[src/rtl/return_stack_pkg.sv]
// Shared constants for the return-address stack: branch codes driven to the PC
// and the return target presented while the stack is empty.
package return_stack_pkg;

  localparam logic [2:0] DESVIO_SEQ   = 3'b000;
  localparam logic [2:0] DESVIO_JMP   = 3'b001;
  localparam logic [2:0] DESVIO_BEQ   = 3'b010;
  localparam logic [2:0] DESVIO_RET   = 3'b011;
  localparam logic [2:0] DESVIO_BNE   = 3'b100;
  localparam logic [2:0] DESVIO_BLT   = 3'b101;
  localparam logic [2:0] DESVIO_BGE   = 3'b110;

  // Wide enough for any practical address width; sliced down to WIDTH at use.
  localparam logic [63:0] RESET_VECTOR = '1;

endpackage

[src/rtl/return_stack_if.sv]
// PC-side bus of the return stack: push/pop requests in, top-of-stack and status out.
interface return_stack_if #(
  parameter int DEPTH = 8,
  parameter int WIDTH = 32
);

  logic                     stop;
  logic                     call;
  logic [2:0]               desvio;
  logic [WIDTH-1:0]         endereco;
  logic [WIDTH-1:0]         novoEndR;
  logic                     empty;
  logic                     full;
  logic                     overflow;
  logic                     underflow;
  logic [$clog2(DEPTH):0]   count;

  modport master (
    output stop, call, desvio, endereco,
    input  novoEndR, empty, full, overflow, underflow, count
  );

  modport slave (
    input  stop, call, desvio, endereco,
    output novoEndR, empty, full, overflow, underflow, count
  );

endinterface

[src/rtl/return_stack_regfile.sv]
// Entry storage for the return stack: one write port, one asynchronous read port,
// deliberately not reset so stale entries simply become unreachable.
module rs_regfile #(
  parameter int DEPTH = 8,
  parameter int WIDTH = 32
) (
  input  logic                     clock,
  input  logic                     i_we,
  input  logic [$clog2(DEPTH)-1:0] i_waddr,
  input  logic [WIDTH-1:0]         i_wdata,
  input  logic [$clog2(DEPTH)-1:0] i_raddr,
  output logic [WIDTH-1:0]         o_rdata
);

  logic [WIDTH-1:0] r_mem [DEPTH];

  always_ff @(posedge clock) begin
    if (i_we) r_mem[i_waddr] <= i_wdata;
  end

  assign o_rdata = r_mem[i_raddr];

endmodule

[src/rtl/return_stack.sv]
// Circular return-address stack: pushes link addresses on call, pops on return,
// and presents the top entry combinationally so the PC can take it on the pop edge.
module return_stack
  import return_stack_pkg::*;
#(
  parameter int DEPTH = 8,
  parameter int WIDTH = 32
) (
  input  logic          clock,
  input  logic          reset,
  return_stack_if.slave bus
);

  localparam int AW = $clog2(DEPTH);
  localparam int CW = AW + 1;

  logic [AW-1:0]    r_sp;
  logic [CW-1:0]    r_count;
  logic             r_overflow;
  logic             r_underflow;

  logic             w_push;
  logic             w_pop;
  logic             w_empty;
  logic             w_full;
  logic             w_replace;
  logic [AW-1:0]    w_sp_m1;
  logic [AW-1:0]    w_waddr;
  logic [WIDTH-1:0] w_wdata;
  logic [WIDTH-1:0] w_rdata;

  assign w_push    = bus.call & ~bus.stop;
  assign w_pop     = (bus.desvio == DESVIO_RET) & ~bus.stop;
  assign w_empty   = (r_count == '0);
  assign w_full    = (r_count == CW'(DEPTH));
  assign w_sp_m1   = r_sp - 1'b1;
  // A simultaneous call/return replaces the top in place; on an empty stack it is a plain push.
  assign w_replace = w_push & w_pop & ~w_empty;
  assign w_waddr   = w_replace ? w_sp_m1 : r_sp;
  assign w_wdata   = bus.endereco + 1'b1;

  rs_regfile #(
    .DEPTH (DEPTH),
    .WIDTH (WIDTH)
  ) u_regfile (
    .clock   (clock),
    .i_we    (w_push & reset),
    .i_waddr (w_waddr),
    .i_wdata (w_wdata),
    .i_raddr (w_sp_m1),
    .o_rdata (w_rdata)
  );

  always_ff @(posedge clock) begin
    if (!reset) begin
      r_sp        <= '0;
      r_count     <= '0;
      r_overflow  <= 1'b0;
      r_underflow <= 1'b0;
    end else if (w_replace) begin
      r_sp    <= r_sp;
      r_count <= r_count;
    end else if (w_push) begin
      r_sp <= r_sp + 1'b1;
      if (w_full) r_overflow <= 1'b1;
      else        r_count    <= r_count + 1'b1;
    end else if (w_pop) begin
      if (w_empty) begin
        r_underflow <= 1'b1;
      end else begin
        r_sp    <= w_sp_m1;
        r_count <= r_count - 1'b1;
      end
    end
  end

  assign bus.novoEndR  = w_empty ? RESET_VECTOR[WIDTH-1:0] : w_rdata;
  assign bus.empty     = w_empty;
  assign bus.full      = w_full;
  assign bus.overflow  = r_overflow;
  assign bus.underflow = r_underflow;
  assign bus.count     = r_count;

endmodule

[src/flat_wrapper.sv]
// flat-port wrapper written by rule: the top's interface ports become plain ports
module return_stack_flat import return_stack_pkg::*;
#(
  parameter int DEPTH = 8,
  parameter int WIDTH = 32
)
  (clock, reset, bus_stop, bus_call, bus_desvio, bus_endereco, bus_novoEndR, bus_empty, bus_full, bus_overflow, bus_underflow, bus_count);
  return_stack_if #(.DEPTH(DEPTH), .WIDTH(WIDTH)) bus_i ();
  input  logic clock;
  input  logic reset;
  input wire logic [$bits(bus_i.stop)-1:0] bus_stop;
  input wire logic [$bits(bus_i.call)-1:0] bus_call;
  input wire logic [$bits(bus_i.desvio)-1:0] bus_desvio;
  input wire logic [$bits(bus_i.endereco)-1:0] bus_endereco;
  output wire logic [$bits(bus_i.novoEndR)-1:0] bus_novoEndR;
  output wire logic [$bits(bus_i.empty)-1:0] bus_empty;
  output wire logic [$bits(bus_i.full)-1:0] bus_full;
  output wire logic [$bits(bus_i.overflow)-1:0] bus_overflow;
  output wire logic [$bits(bus_i.underflow)-1:0] bus_underflow;
  output wire logic [$bits(bus_i.count)-1:0] bus_count;
  assign bus_i.stop = bus_stop;
  assign bus_i.call = bus_call;
  assign bus_i.desvio = bus_desvio;
  assign bus_i.endereco = bus_endereco;
  assign bus_novoEndR = bus_i.novoEndR;
  assign bus_empty = bus_i.empty;
  assign bus_full = bus_i.full;
  assign bus_overflow = bus_i.overflow;
  assign bus_underflow = bus_i.underflow;
  assign bus_count = bus_i.count;
  return_stack #(.DEPTH(DEPTH), .WIDTH(WIDTH)) u_core (.clock(clock), .reset(reset), .bus(bus_i));
endmodule
[config.mk]
export PLATFORM = asap7
export DESIGN_NAME = return_stack_flat
export DESIGN_NICKNAME = d
export VERILOG_FILES = /design/src/rtl/return_stack_pkg.sv /design/src/rtl/return_stack_if.sv /design/src/rtl/return_stack_regfile.sv /design/src/rtl/return_stack.sv /design/src/flat_wrapper.sv
export SDC_FILE = /design/constraint.sdc
export NUM_CORES = 1
export LEC_CHECK = 0
export ABC_AREA = 1
export BUFFER_PORTS_ARGS = -buffer_cell BUFx2_ASAP7_75t_R
export CELL_PAD_IN_SITES_DETAIL_PLACEMENT = 0
export CELL_PAD_IN_SITES_GLOBAL_PLACEMENT = 1
export CORE_UTILIZATION = 50
export CORNER = BC
export DETAILED_ROUTE_END_ITERATION = 8
export PLACE_DENSITY_LB_ADDON = 0.1
export SYNTH_ARGS = -nofsm -noshare
export SYNTH_HDL_FRONTEND = slang
export SYNTH_SLANG_ARGS = --single-unit
export TNS_END_PERCENT = 10
[constraint.sdc]
# times in ps, capacitances in fF
create_clock -name clock -period 260 [get_ports clock]
set_input_delay 26 -clock clock [delete_from_list [all_inputs] [get_ports clock]]
set_output_delay 26 -clock clock [all_outputs]
set_load 2 [all_outputs]
# == Yosys cells after proc, flatten, opt, wreduce, memory -nomap -nowiden ==
# Memories as Yosys holds them, arrays and structs flattened.
# Cells that the tools add are included.
# op_classes
n_bitwise,9
eq_ne,4
n_reduce_logical,6
n_mux,11
add_sub_neg,5
# ops
cell,count
$add A32 B1 Y32 const B,1
$mux W32,1
$mux W4,4
$mux W3,4
$reduce_and A4 Y1,2
$reduce_and A3 Y1,2
$and A1 B1 Y1,5
$add A4 B1 Y4 const B,1
$eq A4 B4 Y1 const B,1
$logic_not A4 Y1,1
$not A1 Y1,4
$sub A4 B1 Y4 const B,1
$add A3 B1 Y3 const B,1
$eq A3 B2 Y1 const B,1
$sub A3 B1 Y3 const B,1
$mux W1,2
$ne A2 B1 Y1 const B,1
$ne A2 B2 Y1 const B,1
$reduce_bool A2 Y1,1
# word_totals
ram_bits,256
wordCells,40
reg_bits,9
n_memories,1
# mem_list
name,depth,word_bits,rd,rd_ports_with_merged_regs,wr,line,text
u_core.u_regfile.r_mem,8,32,1,0,1,return_stack_regfile.sv:15,logic [WIDTH-1:0] r_mem [DEPTH];

# == Longest topological paths before layout ==
# Gate-level depths: netlist of the first run.
# logic_depth
word_depth,6
depth_mapped,11
mapped_depth_nobuf,9

# == Cells and area by module ==
# From an unflattened synthesis of the first run, not the netlist that was laid out.
# unflattened
hier_cells,1818
area_unflattened_um2,218.817
# by_module_without_submodules
module,seq_area_each_um2,area_per_inst_um2,instances,cells_each
rs_regfile,74.650,190.794,1,1556
return_stack,2.624,28.023,1,262

# == Worst setup path before layout of the first run ==
# OpenSTA, ideal clock, no wires.
# synth_path
kind,register -> register
startpoint,register u_core.r_sp[0]
endpoint,memory u_core.u_regfile.r_mem[6][17]
period_less_slack_ps,237.9
t_arrival_ps,223.8
stages_incl_launch_ff,11
setup_slack_ps,22.1
cell_sequence,DFFHQNx1 BUFx3 NOR2x2 NOR2x2 INVx2 NAND3x1 NAND2x2 NAND2x2 BUFx2 OAI21x1 OAI21x1
# synth_between
elab_chain_cells,2
# synth_rtl
item,line,text
start: declaration,return_stack.sv:17,logic [AW-1:0] r_sp;
start signal: assignment,return_stack.sv:61,r_sp <= r_sp;
start signal: assignment,return_stack.sv:64,r_sp <= r_sp + 1'b1;
start signal: assignment,return_stack.sv:71,r_sp <= w_sp_m1;
$sub A3 B1 Y3,return_stack.sv:36,assign w_sp_m1 = r_sp - 1'b1;
$mux W3 *,return_stack.sv:39,assign w_waddr = w_replace ? w_sp_m1 : r_sp;
end: declaration,return_stack_regfile.sv:15,
# Mark *: on every way between the ends. The rest lies on a longest branch, timed or not.

# == Worst setup path in the final report of the first run ==
# layout_path
startpoint,register u_core.r_sp[0]
endpoint,output bus_novoEndR[21]
# layout_between
elab_chain_cells,3
# layout_rtl
item,line,text
$sub A3 B1 Y3,return_stack.sv:36,
$mem_v2 Z8 W32,n/a,
$mux W32,return_stack.sv:77,assign bus.novoEndR = w_empty ? RESET_VECTOR[WIDTH-1:0] : w_rdata;
end: declaration,flat_wrapper.sv:15,output wire logic [$bits(bus_i.novoEndR)-1:0] bus_novoEndR;
# No other way between the ends.

==> results of run 1 <==
stage by stage:
| stage | instances | hold WS [ps] | setup TNS [ps] | util | setup WS (ps) |
|---|---|---|---|---|---|
| after detailed placement | 2001 | 40.9 | 0 | 0.540 | 13.6 |
| after floorplan | 1770 | 26.0 | 0 | - | 22.1 |
| after CTS | 2049 | 0.0577 | -866 | 0.562 | -32.2 |
| after global placement | 2001 | 40.6 | 0 | 0.540 | 16.5 |
| after global routing | 2051 | 0.718 | -1271 | 0.563 | -41.4 |
| final | 2051 | 1.37 | -878 | 0.563 | -32.0 |
state kept, by name (all words and copies together), names as in the netlist:
| register | cells |
|---|---|
| u_core.u_regfile.r_mem | 256 |
| u_core.bus.count | 4 |
| u_core.r_sp | 3 |
| u_core.bus.overflow | 1 |
| u_core.bus.underflow | 1 |
cells in the final DEF (no fill, tap or decap), types with 22 or more instances in the layout:
| cell | Yosys | routed |
|---|---|---|
| BUFx6f | 5 | 66 |
| AO21x1 | 49 | 49 |
| AND2x2 | 27 | 27 |
| INVx1 | 286 | 283 |
| AOI22x1 | 27 | 27 |
| OAI21x1 | 514 | 514 |
| OA211x2 | 22 | 22 |
| AO22x1 | 53 | 51 |
| BUFx2 | 61 | 77 |
| DFFHQNx1 | 265 | 263 |
| XOR2x2 | 28 | 28 |
| NOR2x1 | 43 | 43 |
| NAND3x1 | 76 | 75 |
| NAND2x1 | 147 | 147 |
| BUFx3 | 52 | 74 |
cell families after synthesis:
logic type	after synthesis	share of synthesized area
compound gates	701	0.360
flops	265	0.340
simple gates	349	0.169
xor+xnor	38	0.0268
buf+inv	416	0.103
fa+ha+maj	1	0.000898
per-layer routing:
metal	vias to the layer above	wire length (µm)	GRT usage
M1	6067	-	-
M2	9048	2260	0.301
M3	774	2760	0.257
M4	76	419	0.0164
M5	0	75	0.0128
M6	0	0	0
M7	-	0	0
layout make-up:
cell class,instances,share of cell area
multi-input cells,1089,0.502
flip-flops and latches,265,0.307
repair buffers,224,0.0949
inverters,288,0.0504
clock buffers,25,0.0242
well taps,156,0.0180
clock inverters,4,0.00359
tightest hold or removal path: stages:
cell and delay, ps:
BUFx2 12, XOR2x2 30, OAI21x1 9
power by group through the flow:
stage                     logic, mW  clock network [mW]  registers (mW)
after floorplan                1.42                   0            2.22
after global placement         1.69                   0            2.22
after detailed placement       1.71                   0            2.22
after CTS                      1.76                1.27            2.17
after global routing           1.84                1.31            2.18
final                          1.76                1.26            2.17
worst paths after layout:
check	endpoint	depth (start not counted)	slack [ps]	start
setup / recovery	bus_novoEndR[21]	7	-32	u_core.r_sp[0]$_SDFFE_PN0P_
hold / removal	u_core.u_regfile.r_mem[0][29]$_DFFE_PP_	3	1	bus_endereco[29]
setup reg to reg	u_core.u_regfile.r_mem[4][22]$_DFFE_PP_	9	-2	u_core.r_sp[0]$_SDFFE_PN0P_
hold reg to reg	u_core.u_regfile.r_mem[6][9]$_DFFE_PP_	3	41	u_core.u_regfile.r_mem[6][9]$_DFFE_PP_
repair_timing:
action | in CTS | in global routing
hold buffers | 9 | 1
gates cloned | 3 | 0
resized for setup | 39 | 7
endpoints found under the setup margin | 32 | 99
setup buffers | 8 | 1
pin swaps | 7 | 8
endpoints found under the hold margin | 38 | 1
==> results list, run 1 <==
* Remaining max-slew budget at the tightest pin: 0.719
* Power share of the combinational group: 0.338
- The final layout contains routed wiring with a total length of 5510 µm.
* Die ar.: 544 µm²
- Setup crit start kind: flop
* Remaining global-route overflow: 0
- Number of pins exceeding their max-slew limit in the final report: 0
- CTS Root Cell: BUFx8
- # IOs: 79
- For this design, the slowest cell found on the critical path is DFFHQNx2.
* Via count of the first global-routing pass: 14,100
- The netlist uses 32 different library cells.
- Initial cell density of the core: 0.507
- In this run the worst path has a maximum fanout of 27.
- Internal power comes to 3.40 mW.
- Chip Height: 23.3 µm
- Once detail routing completed, the nets flagged for antenna violations numbered 0.
* Instance count of the mapped netlist: 1,770
- Counting flops with an async set or reset pin after synthesis yields a share of 0.
- Clock sinks: 265
- Routed via count: 16,000
- Cell family with most CP delay: buffers and inverters
* Sequential area share after synthesis: 0.340
- Together, buffers and inverters on the worst path number 3.
* Unrepaired setup endpoints after global routing: true
* # Max-Cap Violations: 0
* Seq. cell area: 77.3 µm²
- Arr. time, crit path: 266 ps
- In the finished design, the share of the clock period the worst path needs comes to 1.12.
- Setup violations remaining at the end of the flow were counted as 41.
* Min-Delay Path Class: in2reg
* Synth area leaders: DFFHQNx1 34%, OAI21x1 26%, NAND2x1 5.7%
- Proportion of netlist area held by the largest area contributor: 0.340
* Number of inserted filler cells in the final layout: 2,417
- The multi-input combinational cells in the finished layout cover a total of 127 µm².
- Of the cells placed in the final design, the portion with a size suffix greater than 1 is 0.208.
- Number of buffers added by the clock tree synthesis step: 17
- The run finished, with violations left.
- VDD sags by at most 0.00926 V.
- By instance count, the leading cell after synthesis is OAI21x1.
- Min cycle time layout: 292 ps
* Placeable core region: 448 µm²
* Data required time of the critical path: 234 ps
- Clk slew on worst S/H paths: 13 ps
- On the worst path, the slowest cell contributes a delay of 55 ps.
* Setup Crit Path Kind: reg2out
- Share of power burned in registers: 0.419
- Largest clock skew in the final design: 7.20 ps
- Post-detail-place hpwl: 3860 µm
* Clk network pwr share: 0.243
- Violations in the final reports: setup timing
* Detailed-route DRC error count: 0
* Cell taking the most area after synthesis: DFFHQNx1
- NumNets Final: 1,925
* Most numerous cell types in the synthesized netlist: 514 x OAI21x1, 286 x INVx1, 265 x DFFHQNx1
- The hold violation count in the final report was 0.
* Cell area after placement: 242 µm²
* Cell Rows: 78
- For this run, the number of Yosys warnings is 1.
* All-Layer GR Usage: 0.122
- Total leakage power: 165 nW
- The first global-routing pass estimated 8210 µm of wire.
- The synthesized netlist occupies a cell area of 227 µm².
- Final setup slack of the worst path: -32.0 ps
* Average routed wire per standard cell: 2.69 µm
* Buffer levels on the longest clock path: 3
* Drt first pass iters: 4
- STA classifies the critical path endpoint as an output pin.
- Worst slew pin tran: 90.0 ps
* GP Congestion: 0.575
- In the routed layout, each cell is associated on average with a via count of 7.78.
- Of the total power, the share spent switching nets is 0.344.
- In this run the tool buffered the top-level ports with 78 buffer cells.
- Compared with the post-synthesis result, the final layout area differs by 10.9%.
- Post-synthesis net count: 1,810
* Register bit count reported by yosys: 265
- Number of DRC violations after detailed-routing iteration 0: 237
* # H-tree levels: 1
* Total design power: 5.19 mW
- The finished cells cover 252 µm².
* Pin count of the biggest net entering global routing: 31
- P per Cell Area: 20,600 nW/µm²
* Cell Chain, Critical Path: BUFx12f -> NOR2x2 -> BUFx6f -> AOI22x1 -> AO21x1 -> NAND3x1 -> BUFx2
* Clock latency at the later pin of the worst-skew pair: 67 ps
- Static timing analysis puts the maximum clock frequency at 3420 MHz.
* Top flip-flop cell by instance count after synthesis: DFFHQNx1
* Horizontal extent of the die: 23.3 µm
- The number of antenna diodes in the final layout is 0.
- Mean Syn Cell Area: 0.128 µm²
* Switching power: 1.79 mW
- TritonCTS built the clock tree.
Power figures use the tool's default switching activity.
==> inputs of run 2 (changes only) <==
Settings changed: RECOVER_POWER from default to 25.
==> results list, run 2 (synthesis gave the netlist of run 1 again) <==
* Worst slew pin tran: 90.0 ps (unchanged)
* M3 Wirelength: 2760 µm (unchanged)
- The floorplan row count is 78 (unchanged).
- Routed via count: 16,000 (+0.0063%)
* All-Layer GR Usage: 0.122 (unchanged)
- Placeable core region: 448 µm² (unchanged)
* Initial cell density of the core: 0.507 (unchanged)
- The number of placed I/O pins was 79 (unchanged).
* Count of input and output buffers: 78 (unchanged)
* Worst-case setup slack after placement: 13.6 ps (unchanged)
- The buffer and inverter count on the worst path came to 3 (unchanged).
- Buffer levels on the longest clock path: 3 (unchanged)
* # setup viols final: 41 (unchanged)
- The TritonCTS sink count came to 265 (unchanged).
* M4 wire len: 418 µm (-0.24%)
- Remaining global-route overflow: 0 (unchanged)
* Number of inserted filler cells in the final layout: 2,420 (+0.12%)
- Clk slew on worst S/H paths: 13 ps (about the same)
- The hold violation count in the final report is 0 (unchanged).
* Commonest cells after routing, fill and taps aside: 514 x OAI21x1, 283 x INVx1, 263 x DFFHQNx1
- Fraction of final layout cells with drive strength greater than 1: 0.208 (unchanged)
- The total power after layout was 5.19 mW (about the same).
* VDD IR-drop max: 0.00926 V (about the same)
- Detailed-route DRC error count: 0 (unchanged)
- STA classifies the critical path startpoint as a flop.
- Number of pins exceeding their max-slew limit in the final report: 0 (unchanged)
* Highest net fanout along the worst path: 27 (unchanged)
* Via count of the first global-routing pass: 14,100 (unchanged)
- The leakage power figure is 165 nW (about the same).
- Type of destination of the critical path: output pin
- Grouping stages by cell kind, the critical path spends the most delay in buffers and inverters.
- Clock tree synthesis selected as its root buffer the cell BUFx8.
* Largest register FFs: 256 (unchanged)
- The remaining antenna violation count is 0 (unchanged).
- Clock tree from TritonCTS: done
- The number of nets in the layout is 1,925 (unchanged).
- First-pass GRT wire length: 8210 µm (unchanged)
- The x dimension of the die was 23.3 µm (unchanged).
* Min-Delay Path Class: in2reg
- The worst clock skew was 7.19 ps (-0.0110 ps).
- The full die area was 544 µm² (unchanged).
* # Max-Cap Violations: 0 (unchanged)
- The critical path in this run is classified as reg2out.
* Post-route M2 wirelength: 2260 µm (unchanged)
- The clock latency on the worst-skew pair came to 67 ps (about the same).
- The estimated wirelength of the detail-placed design is 3860 µm (unchanged).
- The delay of the slowest cell on the worst path was 55 ps (about the same).
- The H-tree depth reported by CTS came to 1 (unchanged).
- Count of antenna diodes in the layout: 0 (unchanged)
- Chip Height: 23.3 µm (unchanged)
- The worst max-slew margin expressed relative to the limit was 0.719 (unchanged).
* Data required time of the critical path: 234 ps (about the same)
- Arr. time, crit path: 266 ps (about the same)
- The last weighted congestion value of the routability-driven placer is 0.575 (unchanged).
- Cell Chain, Critical Path: BUFx12f -> NOR2x2 -> BUFx6f -> AOI22x1 -> AO21x1 -> NAND3x1 -> BUFx2
- The number of CTS-inserted buffers came to 17 (unchanged).
- Final cycle utilization of the critical path: 1.12 (about the same)
- Area added between synthesis and finish: 10.9% (about the same)
- Average routed wire per standard cell: 2.69 µm (about the same)
- The post-route worst setup slack is -32.0 ps (+0.000200 ps).
- Number of DRC violations after detailed-routing iteration 0: 237 (unchanged)
- Most common library cell in the layout ignoring fill and taps: OAI21x1
* Unrepaired setup endpoints after global routing: true
* Status: complete, but fails checks
- Register bank with the most flops: u_core.u_regfile.r_mem
* Final routed wirelength across all metal layers: 5510 µm (about the same)
- Achievable clock frequency: 3420 MHz (about the same)
* Cell with the largest stage delay on the worst path: DFFHQNx2
- Pin count of the biggest net entering global routing: 31 (unchanged)
* P per Cell Area: 20,600 nW/µm² (about the same)
- The total iterations of the first detailed-routing run came to 4 (unchanged).
- Violations in the final reports: setup timing
- Uppermost layer routed: M5
* Number of vias per cell after detailed routing: 7.78 (about the same)
* Min cycle time layout: 292 ps (-0.000200 ps)
==> run 2: cell count changes in the layout (fill, tap and decap cells not counted) <==
cell   previous run  this run
BUFx2            77        81
BUFx3            74        70
==> run 2: final timing paths <==
path / endpoint / depth (start not counted) / slack (ps) / start
worst max register to register: u_core.u_regfile.r_mem[4][22]$_DFFE_PP_ / 9 / -2 / u_core.r_sp[0]$_SDFFE_PN0P_
worst max-delay path: bus_novoEndR[21] / 7 / -32 / u_core.r_sp[0]$_SDFFE_PN0P_
worst min-delay path: u_core.u_regfile.r_mem[0][29]$_DFFE_PP_ / 3 / 1 / bus_endereco[29]
worst min register to register: u_core.u_regfile.r_mem[6][9]$_DFFE_PP_ / 3 / 41 / u_core.u_regfile.r_mem[6][9]$_DFFE_PP_
==> run 2: layout make-up <==
cell class / instances / area (µm²) / share of cell area
Multi-Input combinational cell: 1089 / 127 / 0.502
Sequential cell: 265 / 77.3 / 0.307
Tap cell: 156 / 4.55 / 0.0181
Clock buffer: 25 / 6.09 / 0.0242
Inverter: 288 / 12.7 / 0.0504
Timing Repair Buffer: 224 / 23.9 / 0.0946
Clock inverter: 4 / 0.904 / 0.00359
==> run 2: what timing repair did <==
item	4_1_cts	5_1_grt
endpoints found under the setup margin	32	99
hold endpoints to repair	38	1
cloned	3	0
setup buffers	8	1
resized for setup	39	7
hold buffers	9	1
pin swaps	7	8
==> run 2: worst register-to-register path, delay by kind of cell (launching register included) <==
family	cells	stage delay, ps
compound gates	2	50
xor+xnor	1	39
buf+inv	2	40
flops	1	55
simple gates	4	71
==> run 2: metrics by stage <==
| stage | instances | cell area (µm²) | util | TNS [ps] | hold slack (ps) |
|---|---|---|---|---|---|
| 2_1_floorplan | 1770 | 227 | - | 0 | 26.0 |
| 3_3_place_gp | 2001 | 242 | 0.540 | 0 | 40.6 |
| 3_5_place_dp | 2001 | 242 | 0.540 | 0 | 40.9 |
| 4_1_cts | 2049 | 252 | 0.562 | -866 | 0.0577 |
| 5_1_grt | 2051 | 252 | 0.562 | -1276 | 0.718 |
| 6_report | 2051 | 252 | 0.562 | -883 | 1.37 |
==> run 2: power by group <==
part	switching, mW	total (mW)	internal (mW)
clock network	0.600	1.26	0.659
logic	1.09	1.75	0.669
registers	0.0995	2.17	2.07
==> run 2: per-layer routing <==
layer  track usage  vias to the layer above
M7               0                        -
M6               0                        0
M5          0.0128                        0
M4          0.0164                       76
M3           0.257                      774
M2           0.301                     9049
M1               -                     6067
